<file path="config.mk">
export PLATFORM = asap7
export DESIGN_NAME = mult_seq
export DESIGN_NICKNAME = d
export VERILOG_FILES = /design/src/rtl/mult_seq.sv
export SDC_FILE = /design/constraint.sdc
export NUM_CORES = 1
export LEC_CHECK = 0
export ABC_AREA = 1
export BUFFER_PORTS_ARGS = -buffer_cell BUFx2_ASAP7_75t_R
export CAP_MARGIN = 15
export CORE_MARGIN = 1
export CORE_UTILIZATION = 30
export CORNER = WC
export DETAILED_ROUTE_END_ITERATION = 8
export HOLD_SLACK_MARGIN = 12.0
export PLACE_DENSITY = 0.48
export SYNTH_ARGS = -nofsm -noshare
export SYNTH_HDL_FRONTEND = slang
export SYNTH_SLANG_ARGS = --single-unit
</file>
<file path="constraint.sdc">
# times in ps, capacitances in fF
create_clock -name clk -period 350 [get_ports clk]
set_input_delay 70 -clock clk [delete_from_list [all_inputs] [get_ports clk]]
set_output_delay 70 -clock clk [all_outputs]
set_load 5 [all_outputs]
</file>
<file path="src/rtl/mult_seq.sv">
`default_nettype none
// ============================================================================
// Module      : mult_seq
// Description : Sequential shift-add multiplier, WIDTH x WIDTH -> 2*WIDTH.
//               One partial-product step per clock, start/fim handshake,
//               zero-operand early-out flagged on zero_op.
//               Optional macro MULT_SEQ_SIGNED_EN selects two's complement
//               operands (sign-magnitude around the unsigned datapath).
// Revision    : 1.0 - initial release
// ============================================================================
module mult_seq #(
    parameter int WIDTH = 8
) (
    input  logic                 clk,
    input  logic                 reset,
    input  logic                 start,
    input  logic [WIDTH-1:0]     mult1,
    input  logic [WIDTH-1:0]     mult2,
    output logic [2*WIDTH-1:0]   produto,
    output logic                 fim,
    output logic                 zero_op,
    output logic                 busy
);

    localparam logic [1:0] c_IDLE  = 2'd0;
    localparam logic [1:0] c_CHECK = 2'd1;
    localparam logic [1:0] c_MUL   = 2'd2;
    localparam logic [1:0] c_DONE  = 2'd3;

    localparam int                 c_CNT_W    = $clog2(WIDTH + 1);
    localparam logic [c_CNT_W-1:0] c_CNT_ONE  = c_CNT_W'(1);
    localparam logic [c_CNT_W-1:0] c_CNT_INIT = c_CNT_W'(WIDTH);

    logic [1:0]           r_state;
    logic [1:0]           w_state_next;
    logic [WIDTH-1:0]     r_mcand;      // multiplicand
    logic [WIDTH-1:0]     r_acc_hi;     // upper half of the running product
    logic [WIDTH-1:0]     r_acc_lo;     // multiplier, shifted out as product bits shift in
    logic [c_CNT_W-1:0]   r_count;
    logic [2*WIDTH-1:0]   r_produto;
    logic                 r_fim;
    logic                 r_zero_op;
    logic                 r_busy;

    logic                 w_op_zero;
    logic [WIDTH:0]       w_sum;        // one extra bit keeps the add carry
    logic [2*WIDTH-1:0]   w_prod;
    logic [2*WIDTH-1:0]   w_result;
    logic [WIDTH-1:0]     w_op1;
    logic [WIDTH-1:0]     w_op2;

`ifdef MULT_SEQ_SIGNED_EN
    logic                 r_sign;
    logic                 w_sign;

    // Magnitudes of the operands; -2^(WIDTH-1) maps to the unsigned value 2^(WIDTH-1).
    always_comb begin
        w_op1  = mult1[WIDTH-1] ? (~mult1 + WIDTH'(1)) : mult1;
        w_op2  = mult2[WIDTH-1] ? (~mult2 + WIDTH'(1)) : mult2;
        w_sign = mult1[WIDTH-1] ^ mult2[WIDTH-1];
    end

    // Product sign captured with the operands.
    always_ff @(posedge clk or posedge reset) begin
        if (reset) begin
            r_sign <= 1'b0;
        end else if (r_state == c_IDLE && start) begin
            r_sign <= w_sign;
        end
    end

    // Apply the sign to the unsigned magnitude product; zero stays zero.
    always_comb begin
        w_result = w_prod;
        if (r_sign && (w_prod != '0)) begin
            w_result = ~w_prod + (2*WIDTH)'(1);
        end
    end
`else
    // Unsigned operation: operands and product pass straight through.
    always_comb begin
        w_op1    = mult1;
        w_op2    = mult2;
        w_result = w_prod;
    end
`endif

    // Datapath helpers: zero detect, partial-product add, assembled product.
    always_comb begin
        w_op_zero = (r_mcand == '0) || (r_acc_lo == '0);
        w_sum     = {1'b0, r_acc_hi};
        if (r_acc_lo[0]) begin
            w_sum = {1'b0, r_acc_hi} + {1'b0, r_mcand};
        end
        w_prod    = {r_acc_hi, r_acc_lo};
    end

    // Next-state logic.
    always_comb begin
        w_state_next = r_state;
        case (r_state)
            c_IDLE:  if (start) w_state_next = c_CHECK;
            c_CHECK: w_state_next = w_op_zero ? c_DONE : c_MUL;
            c_MUL:   if (r_count == c_CNT_ONE) w_state_next = c_DONE;
            c_DONE:  w_state_next = c_IDLE;
            default: w_state_next = c_IDLE;
        endcase
    end

    // State register.
    always_ff @(posedge clk or posedge reset) begin
        if (reset) begin
            r_state <= c_IDLE;
        end else begin
            r_state <= w_state_next;
        end
    end

    // Operand capture, shift-add steps and registered outputs.
    always_ff @(posedge clk or posedge reset) begin
        if (reset) begin
            r_mcand   <= '0;
            r_acc_hi  <= '0;
            r_acc_lo  <= '0;
            r_count   <= '0;
            r_produto <= '0;
            r_fim     <= 1'b0;
            r_zero_op <= 1'b0;
            r_busy    <= 1'b0;
        end else begin
            r_busy <= (w_state_next != c_IDLE);
            case (r_state)
                c_IDLE: begin
                    r_fim <= 1'b0;
                    if (start) begin
                        r_mcand  <= w_op1;
                        r_acc_lo <= w_op2;
                    end
                end
                c_CHECK: begin
                    r_acc_hi <= '0;
                    if (w_op_zero) begin
                        r_zero_op <= 1'b1;
                        r_acc_lo  <= '0;
                    end else begin
                        r_zero_op <= 1'b0;
                        r_count   <= c_CNT_INIT;
                    end
                end
                c_MUL: begin
                    r_acc_hi <= w_sum[WIDTH:1];
                    r_acc_lo <= {w_sum[0], r_acc_lo[WIDTH-1:1]};
                    r_count  <= r_count - c_CNT_ONE;
                end
                c_DONE: begin
                    r_produto <= w_result;
                    r_fim     <= 1'b1;
                end
                default: ;
            endcase
        end
    end

    assign produto = r_produto;
    assign fim     = r_fim;
    assign zero_op = r_zero_op;
    assign busy    = r_busy;

endmodule
`default_nettype wire

</file>
==> results.cfg, run 1 <==
[cells_and_area]
final_common_cell = BUFx2
layout_common_cells = 88 x BUFx2, 49 x DFFASRHQNx1, 49 x TIEHIx1, 48 x INVx1, 45 x NOR2x1
n_antenna_cell = 0
stdcell_area_um2 = 54.50
nets = 475
instances_no_fill = 542
area.growth.synth_to_final_pct = 30.61
drive_above_1_share = 0.3114
fill_cells = 751

[floorplan]
die_x_um = 13.79
die_h_um = 13.79
start_util = 0.3067
die_area_um2 = 190.2
design.core.area_um2 = 136.0
ios = 38
rows = 43

[power]
power.density_mw_per_mm2 = 16500
leakage_nw = 519.9
ir_drop_mv = 4.442

[cts]
max-clock-path-buffers = 2
htree_levels = 2
cts_made_buffers = 5
path_clk_slew_ps = 45
cts_sinks = 49
cts_tree = built
root_buffer = BUFx4
insertion_delay_ps = 86

[placement]
dp_slack_ps = -27.93
hpwl_um = 621.6
io_buffers = 37
dp.cells = 516
gp_congestion = 0.5188
place_area_um2 = 51.99

[critical_path]
cp-end-kind = flop
crit_arrival_ps = 446
required_ps = 413
path_max_fanout = 4
cp-start-kind = flop
critical_path_class = flop to flop

[routing]
vias = 2896
dr.first_iter.drc_count = 62
route.detailed.wl_per_inst_um = 1.470
final_antenna_net_count = 0
firstDrtPassIters = 2
vias_per_cell = 5.343
dr_wl_m3_um = 358
route.m4.wl_um = 36
wl_m2_um = 380
dr.max_layer_used = M5
drt_wl_total_um = 797
drc = 0

[synth]
synthCells = 308
synth_comb_area_leader = compound AO/OA/AOI/OAI gates
synthAdderAreaFrac = 0.008036
yosysUniqueCellTypes = 30
netlist_area_um2 = 41.73
ys.warnings.count = 1
avgSynthCellArea_um2 = 0.1355
synth_xor_area_frac = 0.03843
ys_seq_area_frac = 0.4451
ys_seq_elements = 49
synth-compound-area-share = 0.2261
yosys.area_share.simple = 0.1960

[grt]
track_usage = 0.05349
grt_max_degree = 26
grt_pass1_vias = 2822
grt_pass1_wl_um = 1328
grt-ovfl-total = 0

[timing]
setup_viol = 21
relSlewSlack = 0.4922
tns_ps = -393.5
hold_viol_final = 0
worst_slew_pin_slew_ps = 162.5
rsz0062_at_grt = yes
timing.hold.ws_ps = 23.04
fin_ws_ps = -33.06
fin_worst_skew_ps = 7.085
period_share = 1.094
fmax_mhz = 2611
final_max_slew_viol_count = 0
post-route-min-period_ps = 383.1

[hold_path]
hp-class = input pin to async pin

[run]
max_cap_violations = 0

[status]
violations = negative setup slack
status = finished with violations
state kept, by name, summed over array words and instances (netlist names):
name      cells
zero_op       1
r_acc_lo      8
r_state       2
produto      16
r_mcand       8
busy          1
fim           1
r_acc_hi      8
r_count       4
critical path, cell delays in order, from the launching register on:
cell	delay, ps
DFFASRHQNx1	133
NAND2x1	41
NAND2x1	21
OAI21x1	36
BUFx3	37
XOR2x2	41
NAND2x1	15
AO22x1	35
cells in the mapped netlist:
cell         count  area [µm²]
XOR2x2           5      0.8019
NAND2x2          1      0.1458
MAJx2            1      0.1312
OR3x1            3      0.2624
BUFx3            1     0.08748
BUFx6f           2      0.2916
AND5x1           1      0.1166
INVx1           51       2.231
AND3x1           2      0.1750
AOI22x1          1      0.1458
OAI22x1          1      0.1458
NOR3x1           1      0.1604
NOR2x1          46       4.024
FAx1             1      0.2041
AOI21x1          9       1.050
OAI21x1         31       3.616
TIEHIx1          1     0.04374
AND2x2           5      0.4374
DFFASRHQNx1     49       18.57
INVx4            1     0.08748
OR2x2            2      0.1750
BUFx2           11      0.8019
NAND2x1         26       2.274
XNOR2x2          5      0.8019
AO22x1           8       1.050
INVx2            1     0.05832
AND4x1           4      0.4082
AO21x1          34       2.974
AO32x1           3      0.3499
OA21x2           1      0.1021
power breakdown:
| part | total (mW) | switching, mW | internal [mW] |
|---|---|---|---|
| clock | 0.0688 | 0.0439 | 0.0248 |
| sequential | 0.258 | 0.0548 | 0.203 |
| combinational | 0.573 | 0.307 | 0.265 |
| total | 0.899 | 0.406 | 0.493 |
cell families after synthesis:
kind of cell    count (synthesis)
compound gates                 88
xor+xnor                       10
fa+ha+maj                       2
buf+inv                        67
flops                          49
other cells                     1
simple gates                   91
timing repair:
action | in CTS | in global routing
pin swaps | 7 | 8
hold endpoints to repair | 8 | 0
hold buffers | 8 | 0
endpoints found under the setup margin | 21 | 21
gates resized for setup | 6 | 3
setup buffers | 6 | 4
stage by stage:
step           total power [mW]  utilization
5_1_grt                  0.9448       0.4006
4_1_cts                  0.8966       0.3973
3_3_place_gp             0.8101       0.3822
3_5_place_dp             0.8117       0.3822
2_1_floorplan            0.6902            -
6_report                 0.8991       0.4006
final timing paths:
| path | start | to | slack, ps | cells past startpoint |
|---|---|---|---|---|
| min in group clk | mult2[3] | r_acc_lo[3]$_DFFE_PP0P_ | 29 | 4 |
| worst min-delay path | reset | produto[7]$_DFFE_PP0P_ | 23 | 3 |
| worst min register to register | r_count[1]$_DFFE_PP0P_ | r_count[1]$_DFFE_PP0P_ | 92 | 1 |
| worst max-delay path | r_acc_hi[1]$_DFFE_PP0P_ | r_acc_hi[2]$_DFFE_PP0P_ | -33 | 7 |
| max in group asynchronous | reset | r_acc_hi[7]$_DFFE_PP0P_ | 264 | 3 |
| worst max register to register | r_acc_hi[1]$_DFFE_PP0P_ | r_acc_hi[2]$_DFFE_PP0P_ | -33 | 7 |
per-layer routing:
metal  GRT usage  vias to the layer above
M1             -                     1220
M2        0.1324                     1571
M3        0.1003                       80
M4       0.01553                       25
M5       0.01427                        0
M6             0                        0
M7             0                        -
final cells by class:
cell class                 instances  area (µm²)  share of cell area
clock buffer                       6      0.5832             0.01070
clock inverter                     2      0.1750            0.003210
timing repair buffer             106       8.267              0.1517
inverter                          53       2.435             0.04468
sequential                        49       18.57              0.3408
multi-input combinational        191       19.81              0.3636
tie                               49       2.143             0.03933
tap                               86       2.508             0.04601
Power figures use the tool's default switching activity.
==> run 2, diff against run 1 <==
- PLACE_DENSITY: 0.48 -> 0.47
- clock period: 350 -> 440 ps (I/O delays scaled with it)
==> run 2 against run 1 <==
Effect of this change: the flow now finishes without violations; highest routed layer unchanged; first-iteration DRC count decreased by 3.2%; register-to-register slack improved by 70 ps; critical endpoint is now r_acc_hi[3]$_DFFE_PP0P_; routed wire length decreased by 0.50%; largest cell class unchanged; total power decreased by 27%.
==> results.cfg, run 2 (synthesis gave the netlist of run 1 again) <==
[cells_and_area]
area.growth.synth_to_final_pct = 18.87
largest_reg_flops = 16
stdcell_area_um2 = 49.60
layout_common_cells = 50 x INVx1, 49 x DFFASRHQNx1, 49 x TIEHIx1, 46 x NOR2x1, 44 x BUFx2
final_common_cell = INVx1
n_antenna_cell = 0
nets = 415
drive_above_1_share = 0.1944

[power]
leakage_nw = 428.2
ir_drop_mv = 3.317
power.density_mw_per_mm2 = 13170

[status]
status = completed

[cts]
path_clk_slew_ps = 44
insertion_delay_ps = 86
post-cts-setup-buffers = 0
cts_tree = built
max-clock-path-buffers = 2
htree_levels = 2
post_cts_resize_count = 0
root_buffer = BUFx4
cts_hold_buf = 0
cts_sinks = 49
cts_made_buffers = 5

[routing]
drt_wl_total_um = 793
firstDrtPassIters = 3
final_antenna_net_count = 0
route.detailed.wl_per_inst_um = 1.645
vias_per_cell = 5.622
drc = 0
vias = 2710
dr.first_iter.drc_count = 60

[run]
max_cap_violations = 0

[floorplan]
die_x_um = 13.79
rows = 43
die_area_um2 = 190.2
design.core.area_um2 = 136.0
ios = 38
die_h_um = 13.79
start_util = 0.3067

[critical_path]
path_max_fanout = 5
required_ps = 496
max_stage_delay_ps = 141
rrSetupSlack_ps = 37
critical_path_class = flop to flop
crit_family = flip-flops
critPathBufInv = 0
crit_path_cell_trace = FAx1 -> NAND2x1 -> NAND2x1 -> AO21x1 -> NOR2x1 -> OAI21x1
crit_path_frequent_cell = NAND2x1
cp_slowest_cell = DFFASRHQNx1
cp-end-kind = flop
crit_arrival_ps = 459
cp-start-kind = flop

[timing]
fin_worst_skew_ps = 6.952
tns_ps = 0
relSlewSlack = 0.5060
setup_viol = 0
fin_ws_ps = 36.92
post-route-min-period_ps = 403.1
final_max_slew_viol_count = 0
timing.hold.ws_ps = 25.94
fmax_mhz = 2481
worst_slew_pin_slew_ps = 158.1
rsz0062_at_grt = no
period_share = 0.9161
hold_viol_final = 0

[placement]
hpwl_um = 628.9
gp_congestion = 0.5526
dp_slack_ps = 38.49
place_area_um2 = 48.61
io_buffers = 37

[grt]
grt_max_degree = 34
grt_pass1_vias = 2606
grt_pass1_wl_um = 1303
track_usage = 0.05333
grt-ovfl-total = 0

[hold_path]
hp-class = input pin to async pin
==> run 2: stage by stage <==
stage	total power, mW	utilization	std cells
6_report	0.6531	0.3646	482
2_1_floorplan	0.5459	-	356
3_5_place_dp	0.5955	0.3573	474
4_1_cts	0.6603	0.3646	482
5_1_grt	0.6861	0.3646	482
3_3_place_gp	0.5935	0.3573	474
==> run 2: final cells by class <==
| type | count | area, µm² |
|---|---|---|
| Tie cell | 49 | 2.143 |
| Fill cell | 728 | 86.44 |
| Inverter | 53 | 2.391 |
| Clock buffer | 7 | 0.8894 |
| Sequential cell | 49 | 18.57 |
| Tap cell | 86 | 2.508 |
| Timing Repair Buffer | 46 | 3.441 |
| Clock inverter | 1 | 0.1021 |
| Multi-Input combinational cell | 191 | 19.55 |
==> run 2: per-layer routing <==
metal	GRT usage	routed length [µm]	vias to the layer above
M7	0	0	-
M6	0	0	0
M5	0.01405	20	0
M4	0.01636	39	23
M3	0.09650	361	87
M2	0.1354	371	1500
M1	-	-	1100
==> run 2: worst reg2reg max path, delay by kind of cell, from the launching register on <==
kind,cells,stage delay [ps]
flops,1,141
simple gates,3,92
fa+ha+maj,1,85
compound gates,2,56
==> run 2: power by group <==
group | switching, mW | internal, mW | leakage, nW
Combinational | 0.219 | 0.156 | 303
Clock | 0.0339 | 0.0307 | 17.6
Sequential | 0.0516 | 0.161 | 108
Total | 0.305 | 0.348 | 428
==> run 2: final timing paths <==
kind	startpoint	endpoint	cells past startpoint
worst max-delay path	r_acc_hi[1]$_DFFE_PP0P_	r_acc_hi[3]$_DFFE_PP0P_	6
worst min-delay path	reset	produto[4]$_DFFE_PP0P_	2
worst max register to register	r_acc_hi[1]$_DFFE_PP0P_	r_acc_hi[3]$_DFFE_PP0P_	6
worst min register to register	r_acc_lo[6]$_DFFE_PP0P_	r_acc_lo[6]$_DFFE_PP0P_	1
max in group asynchronous	reset	r_mcand[3]$_DFFE_PP0P_	3
min in group clk	mult1[4]	r_mcand[4]$_DFFE_PP0P_	2
==> run 3, diff against run 2 <==
- CTS_CLUSTER_SIZE: not set -> 40
- PLACE_DENSITY: 0.47 -> not set
==> run 3 against run 2 <==
Effect of this change: sequential share of layout area is 0.23 points higher; design area is 0.62% lower; combinational power hardly changed; die area stayed put; total power is 1.9% lower; clock power is 17% lower; register-to-register slack better by 8 ps; largest cell class unchanged.
==> results.cfg, run 3 (synthesis gave the netlist of run 1 again) <==
[status]
status = completed

[timing]
tns_ps = 0
relSlewSlack = 0.5403
worst_slew_pin_slew_ps = 147.1
final_max_slew_viol_count = 0
period_share = 0.8984
hold_viol_final = 0
timing.hold.ws_ps = 27.06
fmax_mhz = 2530
fin_worst_skew_ps = 5.739
rsz0062_at_grt = no
setup_viol = 0
post-route-min-period_ps = 395.3

[critical_path]
cp-start-kind = flop
cp-end-kind = flop
max_stage_delay_ps = 140
crit_start = r_acc_hi[1]$_DFFE_PP0P_
crit_path_frequent_cell = NAND2x1
rrSetupSlack_ps = 45
critPathBufInv = 0
critical_path_class = flop to flop
timing.rr.start = r_acc_hi[1]$_DFFE_PP0P_
crit_family = flip-flops
required_ps = 501
crit_arrival_ps = 457
cp_slowest_cell = DFFASRHQNx1
path_max_fanout = 5
crit_path_cell_trace = FAx1 -> NAND2x1 -> NAND2x1 -> AO21x1 -> NOR2x1 -> OAI21x1

[floorplan]
die_area_um2 = 190.2
rows = 43
design.core.area_um2 = 136.0
ios = 38
start_util = 0.3067
die_x_um = 13.79
die_h_um = 13.79

[hold_path]
hp-class = input pin to async pin

[power]
ir_drop_mv = 3.471
leakage_nw = 421.4
power.density_mw_per_mm2 = 12990
power.total_mw = 0.6406

[cts]
cts_tree = built
post_cts_resize_count = 0
cts_sinks = 49
path_clk_slew_ps = 43
root_buffer = BUFx4
post-cts-setup-buffers = 0
cts_made_buffers = 5
htree_levels = 2
max-clock-path-buffers = 2
insertion_delay_ps = 83
cts_hold_buf = 0

[grt]
grt_pass1_vias = 2619
grt-ovfl-total = 0
grt_pass1_wl_um = 1272
track_usage = 0.05025
grt_max_degree = 34

[routing]
wl_m2_um = 346
route.m4.wl_um = 45
dr_wl_m3_um = 341
final_antenna_net_count = 0
vias = 2754
dr.first_iter.drc_count = 117
vias_per_cell = 5.726
route.detailed.wl_per_inst_um = 1.555
drt_wl_total_um = 748
drc = 0
firstDrtPassIters = 4

[cells_and_area]
nets = 414
final_util = 0.3623
instances_no_fill = 481
final_common_cell = INVx1
n_antenna_cell = 0
area.growth.synth_to_final_pct = 18.13
fill_cells = 702
largest_reg_flops = 16
layout_common_cells = 50 x INVx1, 49 x DFFASRHQNx1, 49 x TIEHIx1, 46 x NOR2x1, 44 x BUFx2
drive_above_1_share = 0.1924

[placement]
io_buffers = 37
dp.cells = 473
hpwl_um = 592.3
gp_congestion = 0.5300

[run]
max_cap_violations = 0
==> run 3: cell types whose count changed in the layout (fill, tap and decap cells not counted), sizes merged <==
cell | before | now
BUF | 53 | 51
INV | 54 | 55
==> run 3: cell type report <==
type                       instances  area [µm²]  share of cell area
tie                               49       2.143             0.04348
clock buffer                       6      0.5832             0.01183
inverter                          53       2.391             0.04851
clock inverter                     2      0.1750            0.003549
timing repair buffer              45       3.368             0.06832
sequential                        49       18.57              0.3768
multi-input combinational        191       19.55              0.3966
tap                               86       2.508             0.05087
==> run 3: worst paths after layout <==
check,endpoint,depth (start not counted)
min reg2reg,r_acc_lo[7]$_DFFE_PP0P_,1
max reg2reg,r_acc_hi[3]$_DFFE_PP0P_,6
min in group clk,r_mcand[4]$_DFFE_PP0P_,2
max in group asynchronous,r_mcand[6]$_DFFE_PP0P_,3
max,r_acc_hi[3]$_DFFE_PP0P_,6
min,produto[7]$_DFFE_PP0P_,2
==> run 3: metrics by stage <==
step | area [µm²] | setup WS, ps
global placement | 48.54 | 47.62
CTS | 49.30 | 45.24
detailed placement | 48.54 | 45.35
finish | 49.30 | 44.70
floorplan | 43.83 | 42.76
global route | 49.30 | 24.89
==> run 3: power by group <==
| group | total (mW) | internal (mW) | leakage (nW) | switching (mW) |
|---|---|---|---|---|
| clock network | 0.0540 | 0.0199 | 12.0 | 0.0341 |
| logic | 0.374 | 0.155 | 302 | 0.219 |
| registers | 0.212 | 0.161 | 108 | 0.0508 |
| total | 0.641 | 0.336 | 421 | 0.304 |
==> run 3: per-layer routing <==
layer	vias to the layer above	track usage	part of all wire
M1	1098	-	-
M6	0	0	0
M3	106	0.09220	0.46
M2	1528	0.1294	0.46
M5	0	0.008647	0.020
M4	22	0.01616	0.060
M7	-	0	0
